### config.mk
export PLATFORM = asap7
export DESIGN_NAME = spg_sched
export DESIGN_NICKNAME = d
export VERILOG_FILES = /design/src/rtl/spg_sched.sv
export SDC_FILE = /design/constraint.sdc
export NUM_CORES = 1
export LEC_CHECK = 0
export ABC_AREA = 1
export BUFFER_PORTS_ARGS = -buffer_cell BUFx2_ASAP7_75t_R
export CAP_MARGIN = 20
export CELL_PAD_IN_SITES_DETAIL_PLACEMENT = 0
export CELL_PAD_IN_SITES_GLOBAL_PLACEMENT = 2
export CORE_AREA = 1 1 54.5 54.7
export CORNER = BC
export CTS_BUF_LIST = BUFx2_ASAP7_75t_R
export CTS_CLUSTER_SIZE = 14
export DETAILED_ROUTE_END_ITERATION = 10
export DIE_AREA = 0 0 55.5 55.7
export GPL_TIMING_DRIVEN = 0
export PLACE_DENSITY = 0.51
export SETUP_SLACK_MARGIN = 30.0
export SLEW_MARGIN = 40
export SYNTH_ARGS = -nofsm -noshare
export SYNTH_HDL_FRONTEND = slang
export SYNTH_SLANG_ARGS = --single-unit
### constraint.sdc
# times in ps, capacitances in fF
create_clock -name clk -period 280 [get_ports clk]
set_clock_uncertainty 10 [all_clocks]
set_input_delay 56 -clock clk [delete_from_list [all_inputs] [get_ports clk]]
set_output_delay 56 -clock clk [all_outputs]
set_load 3 [all_outputs]
### src/rtl/spg_sched.sv
`default_nettype none
// ============================================================================
// Module   : spg_sched
// Brief    : Sequencer for the UKF sigma-point generator. Streams S columns
//            into the generator and routes results into the sigma buffer.
// Revision : 1.0
// ============================================================================
module spg_sched #(
    parameter int                N_STATE   = 6,
    parameter int                DATA_W    = 32,
    parameter logic [DATA_W-1:0] GAMMA_RST = 32'h0300_0000,
    parameter int                SAW       = $clog2(N_STATE),
    parameter int                PAW       = $clog2(2*N_STATE+1)
) (
    input  logic                        clk,
    input  logic                        rst,
    input  logic                        start,
    input  logic [N_STATE*DATA_W-1:0]   x_in,
    input  logic                        cfg_gamma_we,
    input  logic [DATA_W-1:0]           cfg_gamma,
    output logic                        busy,
    output logic                        done,
    output logic                        err,
    output logic                        s_rd_en,
    output logic [SAW-1:0]              s_rd_addr,
    input  logic [N_STATE*DATA_W-1:0]   s_rd_data,
    output logic                        spg_en,
    output logic [DATA_W-1:0]           spg_gamma,
    output logic [N_STATE*DATA_W-1:0]   spg_x,
    output logic [N_STATE*DATA_W-1:0]   spg_s,
    input  logic                        spg_valid,
    input  logic [N_STATE*DATA_W-1:0]   spg_sp1,
    input  logic [N_STATE*DATA_W-1:0]   spg_sp2,
    output logic                        sp_wr_en_a,
    output logic [PAW-1:0]              sp_wr_addr_a,
    output logic [N_STATE*DATA_W-1:0]   sp_wr_data_a,
    output logic                        sp_wr_en_b,
    output logic [PAW-1:0]              sp_wr_addr_b,
    output logic [N_STATE*DATA_W-1:0]   sp_wr_data_b
);

    localparam logic [2:0] c_ST_FLUSH = 3'd0;
    localparam logic [2:0] c_ST_IDLE  = 3'd1;
    localparam logic [2:0] c_ST_LOAD  = 3'd2;
    localparam logic [2:0] c_ST_RUN   = 3'd3;
    localparam logic [2:0] c_ST_DRAIN = 3'd4;
    localparam logic [2:0] c_ST_DONE  = 3'd5;

    localparam logic [SAW-1:0] c_K_LAST  = SAW'(N_STATE-1);
    localparam logic [PAW-1:0] c_ADDR_N  = PAW'(N_STATE);
    localparam logic [PAW-1:0] c_ADDR_2N = PAW'(2*N_STATE);

    logic [2:0]                  r_state;
    logic [SAW-1:0]              r_k;
    logic [N_STATE*DATA_W-1:0]   r_x;
    logic [DATA_W-1:0]           r_gamma;
    logic                        r_err;

    logic w_load, w_run, w_drain, w_pair;

    assign w_load  = (r_state == c_ST_LOAD);
    assign w_run   = (r_state == c_ST_RUN);
    assign w_drain = (r_state == c_ST_DRAIN);
    // Column k-1 result arrives while RUN is at k; the last column lands in DRAIN.
    assign w_pair  = (w_run && (r_k != '0)) || w_drain;

    always_ff @(posedge clk) begin
        if (rst) begin
            r_state <= c_ST_FLUSH;
            r_k     <= '0;
            r_x     <= '0;
            r_gamma <= GAMMA_RST;
            r_err   <= 1'b0;
        end else begin
            case (r_state)
                c_ST_FLUSH: r_state <= c_ST_IDLE;
                c_ST_IDLE: begin
                    if (cfg_gamma_we) r_gamma <= cfg_gamma;
                    if (start) begin
                        r_x     <= x_in;
                        r_err   <= 1'b0;
                        r_state <= c_ST_LOAD;
                    end
                end
                c_ST_LOAD: begin
                    r_k     <= '0;
                    r_state <= c_ST_RUN;
                end
                c_ST_RUN: begin
                    r_k <= r_k + SAW'(1);
                    if (r_k == c_K_LAST) r_state <= c_ST_DRAIN;
                end
                c_ST_DRAIN: r_state <= c_ST_DONE;
                c_ST_DONE:  r_state <= c_ST_IDLE;
                default:    r_state <= c_ST_FLUSH;
            endcase
            if (w_pair && !spg_valid) r_err <= 1'b1;
        end
    end

    always_comb begin
        busy         = (r_state != c_ST_IDLE);
        done         = (r_state == c_ST_DONE);
        err          = r_err;
        spg_en       = w_load || w_run;
        s_rd_en      = w_load || (w_run && (r_k != c_K_LAST));
        s_rd_addr    = w_load ? '0 : (r_k + SAW'(1));
        spg_gamma    = r_gamma;
        spg_x        = r_x;
        spg_s        = s_rd_data;
        sp_wr_en_a   = w_load || w_pair;
        sp_wr_addr_a = w_load ? '0 : (w_drain ? c_ADDR_N : PAW'(r_k));
        sp_wr_data_a = w_load ? r_x : spg_sp1;
        sp_wr_en_b   = w_pair;
        sp_wr_addr_b = w_drain ? c_ADDR_2N : (PAW'(r_k) + c_ADDR_N);
        sp_wr_data_b = spg_sp2;
    end

endmodule
`default_nettype wire

==> impl_results.md, run 1 <==
- Status: finished with violations
- Violated checks: setup timing
- TNS Setup: -18707 ps
- Crit Path Category: reg -> out
- Vias/cell: 5.50
- Startpoint Class: register
- Worst-Margin Slew: 122 ps
- Hold path depth: 6
- RSZ-0062 raised after global routing: true
- R2R depth: 7
- Routed len/inst: 3.39 µm
- LEAKAGE: 253 nW
- Total wire length: 17300 µm
- Layout Nets: 5274
- Slew margin rel.: 61.9%
- FF-to-FF Start: r_state[0]$_SDFFE_PP0P_
- Post-synthesis cell count: 2083
- Area Overhead vs Synth: 91.6%
- Final ANT Viol Nets: 0
- Post-synth cell types: 23
- CTS Sinks: 231
- Worst Slack Setup Final: -117 ps
- PwrDens: 11800 nW/µm²
- # port buffers: 1236
- Mapped Area: 221 µm²
- Post-Syn Nets: 2888
- Yosys reg bits: 231
- Initial DRC Count: 191
- Row count: 198
- Fmax achieved: 2520 MHz
- Hold violation count in the final report: 0
- Crit-path max FO: 6
- DIE WIDTH: 55.5 µm
- Height of the die: 55.7 µm
- Die Area: 3090 µm²
- DP HPWL: 14800 µm
- TritonCTS Buffers: 49
- CTS tree: built
- Vias: 28000
- Max Slew Vio Count: 0
- Maximum vdd drop: 2640 µV
- First-pass GRT wire length: 21600 µm
- Final Wtd Congestion: 0.572
- Seq/Total Area, Yosys: 30.4%
- Diodes inserted: 0
- GRT Resource Usage Total: 6.31%
- Clk buf depth: 3
- CP required: 214 ps
- Drc violations: 0
- Most used DFF post-synth: DFFHQNx1
- Worst hold-check path type: in -> reg
- Starting density of the core: 7.74%
- R2R setup slack: 8 ps
- Clock root buffer: BUFx2
- Setup Viol. Count Final: 205
- Tot Pwr: 5.02 mW
- Reg-to-Reg End: spg_x[57]$_SDFFE_PP0P_
- Crit path DAT: 331 ps
- Endpoint, Worst Hold: spg_gamma[31]$_SDFFE_PP0P_
- Worst skew pair latency: 86 ps
- Core area: 2860 µm²
- Worst hold margin: 18.2 ps
- Top-level port count: 1623
- Layout cell share with drive strength beyond 1: 66.2%
- CTS HTree Levels: 2
- Largest net degree at the start of global routing: 13
- Overflow after GRT: 0
- Ys async rst share: 0%
- CP endpoint kind: primary output
- Mean Syn Cell Area: 0.106 µm²
- Worst-path clk slew: 19 ps
- Maxcap violations: 0
- Fin util: 14.8%
- YS warnings: 1
- Worst hold start: cfg_gamma_we
- First-pass DRT Iterations: 4
- Crit path time final: 397 ps
- Final Cycle Share: 142%
- Number of global-route vias before repair: 26300
==> area by class of cell <==
class	instances	area, µm²
timing repair buffer	2335	174
fill	12100	2430
inverter	238	10.5
buffer	505	42.7
tie	1	0.0437
sequential	231	67.4
clock buffer	69	5.03
clock inverter	7	0.423
tap	596	17.4
multi-input combinational	1108	106
==> registers in the layout, indices dropped and copies added, names as in the netlist <==
| name | count |
|---|---|
| spg_x | 192 |
| spg_gamma | 32 |
| r_k | 3 |
| r_state | 3 |
| err | 1 |
==> per-layer routing <==
layer	vias up	GRT usage, %	routed length [µm]
M4	951	4.44	2450
M5	4	2.60	1330
M7	-	0	0
M1	10700	-	-
M2	14000	12.8	6310
M6	0	0	0
M3	2348	11.4	7180
==> cell families (layout without fill, tap and decap cells) <==
logic type                count (synthesis)  after routing  share of synthesized area (%)
DFF                                     231            231                           30.4
AOI/OAI and AO/OA                       429            429                           20.0
buffers and inverters                   743           3154                           22.5
and+or+nand+nor                         677            677                           26.9
xor gates and xnor gates                  2              2                          0.145
other                                     1              1                         0.0198
==> critical path, cell delays in order (launching register included) <==
cell	delay (ps)
DFFHQNx2	47
INVx3	10
NOR2x2	10
NAND2x2	12
BUFx12f	15
BUFx6f	17
BUFx12f	15
BUFx3	21
BUFx12f	20
NOR2x1	13
AO21x1	21
BUFx2	18
==> cells in the mapped netlist (2+ instances only) <==
cell type  instances  area (µm²)
AND2x2             5       0.437
AND3x1             6       0.525
AO21x1           195        17.1
AOI21x1            6       0.700
BUFx12f            2       0.525
BUFx2            423        30.8
BUFx3             57        4.99
BUFx4f            16        1.87
BUFx6f             7        1.02
DFFHQNx1         231        67.4
INVx1            234        10.2
INVx2              3       0.175
NAND2x1           14        1.22
NAND3x1            2       0.321
NOR2x1           647        56.6
NOR2x2             2       0.292
OA21x2             3       0.306
OAI21x1          225        26.2
==> power breakdown <==
| part | switching, mW | internal [mW] |
|---|---|---|
| clock network | 0.548 | 0.329 |
| logic | 1.34 | 1.22 |
| registers | 0.132 | 1.45 |
==> repair_timing <==
action / 4_1_cts / 5_1_grt
gates cloned: 4 / 6
gates resized for setup: 131 / 89
setup endpoints to repair: 453 / 565
pin swaps: 4 / 15
hold endpoints to repair: 229 / 148
setup buffers: 26 / 7
hold buffers: 806 / 250
==> through the flow <==
stage | instance area, µm² | worst slack, ps | cells
2_1_floorplan | 221 | 40.1 | 2083
3_3_place_gp | 329 | -97.0 | 3915
3_5_place_dp | 329 | -99.0 | 3915
4_1_cts | 401 | -141 | 4827
5_1_grt | 424 | -160 | 5090
6_report | 424 | -117 | 5090
==> placed cells by master, fill, tap and decap left out <==
cell	instances
AND2x2	5
AND3x1	6
AO21x1	188
AO21x2	7
AOI21x1	6
BUFx12f	27
BUFx2	2728
BUFx3	95
BUFx4f	24
BUFx6f	35
DFFHQNx1	229
DFFHQNx2	2
INVx1	234
INVx2	9
INVx3	2
NAND2x1	14
NAND2x2	1
NAND3x1	2
NOR2x1	615
NOR2x2	34
OA21x2	3
OAI21x1	225
TIELOx1	1
XNOR2x2	1
XOR2x2	1
==> how the worst max path moves through the flow <==
stage,start,endpoint,slack (ps),cells past startpoint
4_1_cts,r_state[2]$_SDFFE_PP0P_,sp_wr_data_a[176],-141,9
3_5_place_dp,r_state[2]$_SDFFE_PP0P_,sp_wr_data_a[176],-99,9
6_report,r_state[2]$_SDFFE_PP0P_,sp_wr_data_a[181],-117,11
3_3_place_gp,r_state[2]$_SDFFE_PP0P_,sp_wr_data_a[176],-97,9
2_1_floorplan,r_state[2]$_SDFFE_PP0P_,sp_wr_data_a[167],40,8
5_1_grt,r_state[2]$_SDFFE_PP0P_,sp_wr_data_a[184],-160,11
Note: power is estimated with default switching activity, not from simulation.
==> run 2, diff against run 1 <==
Settings changed: GPL_TIMING_DRIVEN 0 to not set.
==> run 2 against run 1 <==
Sequential share of layout area increased by 1.9 points. Clock power up 3.5%. Global-route usage shrank 1.2 points. Sequential power rose by 3%. The flow still finishes with violations (setup timing). Count of clock-buffer cells in the layout down 1. Final cell count down 13%. Core utilization decreased by 1.6 points. Non-clock buffer count shrank 689. Largest cell class unchanged. Cell area down 11%. Critical path type unchanged. Via count shrank 13%. Sequential cell count is the same.
==> impl_results.md, run 2 (same netlist as run 1, synthesis figures left out) <==
- Status: finished with violations
- Violated checks: setup timing
- Worst skew pair latency: 91 ps (+5 ps)
- Initial DRC Count: 212 (+11%)
- DIE WIDTH: 55.5 µm (unchanged)
- # fillers: 11500 (-4.9%)
- Slew margin rel.: 67.6% (+5.7 points)
- GRT Resource Usage Total: 5.13% (-1.2 points)
- Layout Nets: 4586 (-13%)
- Vias: 24400 (-13%)
- Crit Path Category: reg -> out
- Area Overhead vs Synth: 70.7%
- Crit-path max FO: 7 (+1)
- Startpoint Class: register
- CTS HTree Levels: 2 (unchanged)
- Cell count after placement: 3126 (-20%)
- CP required: 214 ps (about the same)
- Seq. cell area: 67.4 µm² (about the same)
- Top-level port count: 1623 (unchanged)
- Clk buf depth: 3 (unchanged)
- Largest register FFs: 192 (unchanged)
- PwrDens: 12500 nW/µm² (+5.4%)
- Fin util: 13.2% (-1.6 points)
- Internal: 2.84 mW (-5.2%)
- Final cell count without fillers: 4409 (-13%)
- Fmax achieved: 2840 MHz (+13%)
- CTS tree: built
- Overflow after GRT: 0 (unchanged)
- Net Sw Frac: 39.7% (-0.61 points)
- Drc violations: 0 (unchanged)
- # port buffers: 853 (-31%)
- Crit path time final: 352 ps (-45.0 ps)
- Comb power frac: 46.2% (-4.7 points)
- Routed len/inst: 3.23 µm (-4.8%)
- Worst Slack Setup Final: -71.7 ps (+45.0 ps)
- Psw: 1.87 mW (-7.6%)
- Clock power share: 19.3% (+1.8 points)
- Vias/cell: 5.54 (+0.67%)
- First-pass GRT wire length: 17500 µm (-19%)
- Height of the die: 55.7 µm (unchanged)
- CTS Sinks: 231 (unchanged)
- Diodes inserted: 0 (unchanged)
- Worst-Margin Slew: 104 ps (-18.3 ps)
- Die Area: 3090 µm² (unchanged)
- Final Cycle Share: 126% (-16 points)
- CP endpoint kind: primary output
- Largest net degree at the start of global routing: 29 (+16)
- Most common cell after layout, fill and taps aside: BUFx2
- Number of global-route vias before repair: 21200 (-20%)
- Seq pwr share: 34.5% (+2.9 points)
- Final ANT Viol Nets: 0 (unchanged)
- TritonCTS Buffers: 50 (+2.0%)
- Row count: 198 (unchanged)
- TNS Setup: -12921 ps (+5786 ps)
- RSZ-0062 raised after global routing: true
- DP HPWL: 11700 µm (-21%)
- Max Slew Vio Count: 0 (unchanged)
- Clock root buffer: BUFx2
- LEAKAGE: 226 nW (-11%)
- Layout cell share with drive strength beyond 1: 60.8% (-5.4 points)
- Setup Viol. Count Final: 207 (+0.98%)
- Worst hold-check path type: in -> reg
- First-pass DRT Iterations: 4 (unchanged)
- Maxcap violations: 0 (unchanged)
- Worst-path clk slew: 18 ps (about the same)
- Final Wtd Congestion: 0.547 (-4.3%)
- Starting density of the core: 7.74% (unchanged)
- Most frequent cells in the layout: 1964 x BUFx2, 588 x NOR2x1, 233 x INVx1, 230 x DFFHQNx1, 225 x OAI21x1
- Multi-input gate area in the final layout: 108 µm² (+1.8%)
- Crit path DAT: 286 ps (-45 ps)
- Total wire length: 14200 µm (-18%)
- Core area: 2860 µm² (unchanged)
- Maximum vdd drop: 3520 µV (+33%)
- Hold violation count in the final report: 0 (unchanged)
==> run 2: critical path, cell delays in order (launching register included) <==
cell,delay (ps)
DFFHQNx1,45
INVx3,10
NOR2x2,10
NAND2x2,14
BUFx6f,18
BUFx12f,19
BUFx12f,19
NOR2x2,8
AO21x1,17
BUFx3,15
==> run 2: layer usage <==
layer / vias to the layer above / routed length [µm] / global-route usage (%) / part of all wire [%]
M1: 9366 / - / - / -
M2: 12100 / 4990 / 9.85 / 35
M3: 1641 / 5650 / 8.62 / 40
M4: 973 / 2060 / 3.94 / 14
M5: 306 / 1190 / 2.42 / 8.4
M6: 36 / 301 / 1.18 / 2.1
M7: - / 52 / 0.155 / 0.37
==> run 2: through the flow <==
step | total power [mW] | hold WS, ps | setup WS (ps) | area [µm²]
floorplan | 2.88 | 43.9 | 40.1 | 221
global placement | 3.37 | 37.1 | 18.2 | 274
detailed placement | 3.36 | 36.7 | 18.3 | 274
CTS | 4.57 | -32.3 | -91.6 | 335
global route | 4.93 | 0.308 | -109 | 378
finish | 4.71 | 19.6 | -71.7 | 378
==> run 2: worst paths after layout <==
kind / slack (ps) / end / from / cells past startpoint
max reg2reg: 11 / spg_x[16]$_SDFFE_PP0P_ / r_state[0]$_SDFFE_PP0P_ / 8
min reg2reg: 38 / spg_gamma[29]$_SDFFE_PP0P_ / spg_gamma[29]$_SDFFE_PP0P_ / 3
min: 20 / spg_x[69]$_SDFFE_PP0P_ / x_in[69] / 6
max: -72 / sp_wr_data_a[91] / r_state[2]$_SDFFE_PP0P_ / 9
==> run 2: repair_timing <==
action / CTS / global route
setup buffers: 15 / 17
hold endpoints to repair: 231 / 191
hold buffers: 647 / 504
endpoints found under the setup margin: 414 / 619
gates cloned: 7 / 9
pin swaps: 3 / 5
gates resized for setup: 167 / 78
==> run 2: layout make-up <==
| cell class | count | area share [%] |
|---|---|---|
| Clock inverter | 16 | 0.270 |
| Inverter | 238 | 2.81 |
| Timing Repair Buffer | 2151 | 44.6 |
| Sequential cell | 231 | 17.8 |
| Tie cell | 1 | 0.0116 |
| Tap cell | 596 | 4.60 |
| Clock buffer | 68 | 1.31 |
| Multi-Input combinational cell | 1108 | 28.6 |
==> run 2: power groups by stage <==
stage	registers (mW)	logic [mW]	clock network, mW
detailed placement	1.67	1.70	0
global route	1.64	2.29	1.00
floorplan	1.58	1.30	0
global placement	1.67	1.70	0
finish	1.63	2.18	0.908
CTS	1.63	2.00	0.943
==> run 3, diff against run 2 <==
--- a/constraint.sdc
+++ b/constraint.sdc
@@ -4,3 +4,3 @@
 set_input_delay 56 -clock clk [delete_from_list [all_inputs] [get_ports clk]]
 set_output_delay 56 -clock clk [all_outputs]
-set_load 3 [all_outputs]
+set_load 0.5 [all_outputs]
==> run 3 against run 2 <==
Cell area down 2.0%. Global-route usage about the same. Sequential power about the same. Final cell count down 1.0%. Via count down 0.32%. First-iteration DRC count up 31%. Core utilization down 0.27 points. Power down 5.6%. Combinational power down 11%. Worst hold slack better by 1.1 ps. The run still ends with setup timing unresolved.
==> impl_results.md, run 3 (same netlist as run 1, synthesis figures left out) <==
- PwrDens: 12000 nW/µm² (-3.6%)
- Crit Path Category: reg -> out
- Final ANT Viol Nets: 0 (unchanged)
- R2R depth: 9 (+1)
- Cell count after placement: 3125 (-0.032%)
- Layout Nets: 4546 (-0.87%)
- Worst skew pair latency: 89 ps (about the same)
- Cell Area, Placed: 273 µm² (-0.14%)
- Endpoint, Worst Hold: spg_x[69]$_SDFFE_PP0P_
- Routed wl M3: 5590 µm (-0.97%)
- Startpoint Class: register
- Total wire length: 14200 µm (-0.37%)
- Row count: 198 (unchanged)
- CP endpoint kind: primary output
- Multi-input gate area in the final layout: 106 µm² (-2.0%)
- LEAKAGE: 220 nW (-2.6%)
- Worst-Margin Slew: 80.4 ps (-23.3 ps)
- Design Area, Final: 370 µm² (-2.0%)
- Crit path DAT: 289 ps (+4 ps)
- Crit path top cell by count: BUFx12f
- DIE WIDTH: 55.5 µm (unchanged)
- Starting density of the core: 7.74% (unchanged)
- Vias/cell: 5.58 (+0.71%)
- R2R setup slack: 31 ps (+19 ps)
- Crit path largest cell delay: 45 ps (about the same)
- Worst hold start: x_in[69]
- CP max-delay cell: DFFHQNx1
- Reg-to-Reg End: spg_x[171]$_SDFFE_PP0P_
- CP required: 214 ps (about the same)
- Vias: 24400 (-0.32%)
- Seq. cell area: 67.4 µm² (about the same)
- Largest register FFs: 192 (unchanged)
- CTS tree: built
- First-pass DRT Iterations: 5 (+1)
- Final Wtd Congestion: 0.549 (+0.49%)
- # port buffers: 853 (unchanged)
- Initial DRC Count: 277 (+31%)
- TNS Setup: -13099 ps (-178 ps)
- Worst hold margin: 20.7 ps (+1.11 ps)
- Hold violation count in the final report: 0 (unchanged)
- Final Cycle Share: 127% (+1.3 points)
- Maximum vdd drop: 3460 µV (-1.5%)
- Worst Slack Setup Final: -75.4 ps (-3.74 ps)
- First-pass GRT wire length: 17500 µm (-0.37%)
- Clk buf depth: 3 (unchanged)
- FF-to-FF Start: r_state[2]$_SDFFE_PP0P_
- Maxcap violations: 0 (unchanged)
- DP HPWL: 11600 µm (-1.2%)
- Top-level port count: 1623 (unchanged)
- CTS Sinks: 231 (unchanged)
- Largest net degree at the start of global routing: 56 (+93%)
- Overflow after GRT: 0 (unchanged)
- Number of global-route vias before repair: 21100 (-0.32%)
- Fin util: 12.9% (-0.27 points)
- Routed len/inst: 3.25 µm (+0.66%)
- RSZ-0062 raised after global routing: true
- Clock root buffer: BUFx2
- Status: finished with violations
- Die Area: 3090 µm² (unchanged)
- Layout cell share with drive strength beyond 1: 59.3% (-1.4 points)
- Pre-CTS WS: 6.12 ps (-12.2 ps)
- GRT Resource Usage Total: 5.10% (-0.029 points)
- Tot Pwr: 4.45 mW (-5.6%)
- Worst hold-check path type: in -> reg
- Fmax achieved: 2810 MHz (-1.1%)
- # fillers: 11700 (+1.6%)
- CTS HTree Levels: 2 (unchanged)
- Violated checks: setup timing
- Core area: 2860 µm² (unchanged)
- Worst path bufs/invs: 6 (+1)
- Max Slew Vio Count: 0 (unchanged)
- Height of the die: 55.7 µm (unchanged)
- TritonCTS Buffers: 49 (-2.0%)
- Most frequent cells in the layout: 2024 x BUFx2, 625 x NOR2x1, 234 x INVx1, 231 x DFFHQNx1, 225 x OAI21x1
- Wl on M2: 5020 µm (+0.62%)
- Setup Viol. Count Final: 206 (-0.48%)
- Area Overhead vs Synth: 67.2%
- Most common cell after layout, fill and taps aside: BUFx2
- CP Cell Sequence: INVx3 -> NOR2x2 -> NAND2x2 -> BUFx3 -> BUFx12f -> BUFx12f -> BUFx6f -> NOR2x1 -> AO21x1 -> BUFx2
- Hold path depth: 6 (unchanged)
- Drc violations: 0 (unchanged)
- CP top delay family: buffers and inverters
- Diodes inserted: 0 (unchanged)
- Slew margin rel.: 74.9% (+7.3 points)
- Worst-path clk slew: 18 ps (about the same)
- Wire length on M4: 2110 µm (+2.7%)
- Final cell count without fillers: 4364 (-1.0%)
- Crit-path max FO: 12 (+5)
- Crit path time final: 355 ps (+3.74 ps)
==> run 3: changes by cell type in the layout (fill, tap and decap cells not counted), moves of 3 or more <==
cell     delta
BUFx3      -94
BUFx4       -4
AO21x2      +3
BUFx4f      +3
BUFx2      +60
NOR2x2     -37
NOR2x1     +37
BUFx6f      -4
BUFx12f     -4
AO21x1      -3
INVx3       -3
==> run 3: worst max path at each step <==
| stage | cells after the start | end | slack [ps] | from |
|---|---|---|---|---|
| after global routing | 10 | sp_wr_data_a[80] | -114 | r_state[2]$_SDFFE_PP0P_ |
| after detailed placement | 8 | sp_wr_data_a[62] | 6 | r_state[2]$_SDFFE_PP0P_ |
| after CTS | 8 | sp_wr_data_a[72] | -96 | r_state[2]$_SDFFE_PP0P_ |
| after floorplan | 8 | sp_wr_data_a[167] | 51 | r_state[2]$_SDFFE_PP0P_ |
| final | 10 | sp_wr_data_a[113] | -75 | r_state[2]$_SDFFE_PP0P_ |
| after global placement | 8 | sp_wr_data_a[62] | 3 | r_state[2]$_SDFFE_PP0P_ |
==> run 3: routing by layer <==
layer / part of all wire [%] / GRT usage [%]
M7: 0.36 / 0.155
M2: 35 / 9.92
M6: 2.1 / 1.18
M5: 7.8 / 2.10
M3: 39 / 8.56
M4: 15 / 4.09
==> run 3: repair_timing <==
| action | CTS | global route |
|---|---|---|
| setup buffers | 8 | 9 |
| hold endpoints to repair | 231 | 231 |
| gates cloned | 8 | 6 |
| hold buffers | 645 | 485 |
| endpoints found under the setup margin | 390 | 474 |
| pin swaps | 2 | 1 |
| resized for setup | 92 | 34 |
==> run 3: cell type report <==
type                       count  area share [%]
clock inverter                13           0.221
timing repair buffer        2112            44.1
inverter                     238            2.85
tap                          596            4.70
tie                            1          0.0118
sequential                   231            18.2
multi-input combinational   1108            28.6
clock buffer                  65            1.28
==> run 3: worst min-delay path, cell delays in order <==
cell and delay [ps]:
BUFx2 12, BUFx2 15, BUFx2 13, BUFx2 13
OAI21x1 13, NOR2x1 7
==> run 3: where the power goes <==
group,leakage [nW],switching [mW],total (mW),internal [mW]
Clock,3.32,0.569,0.889,0.320
Combinational,179,0.901,1.94,1.04
Sequential,37.6,0.169,1.62,1.45
Total,220,1.64,4.45,2.81
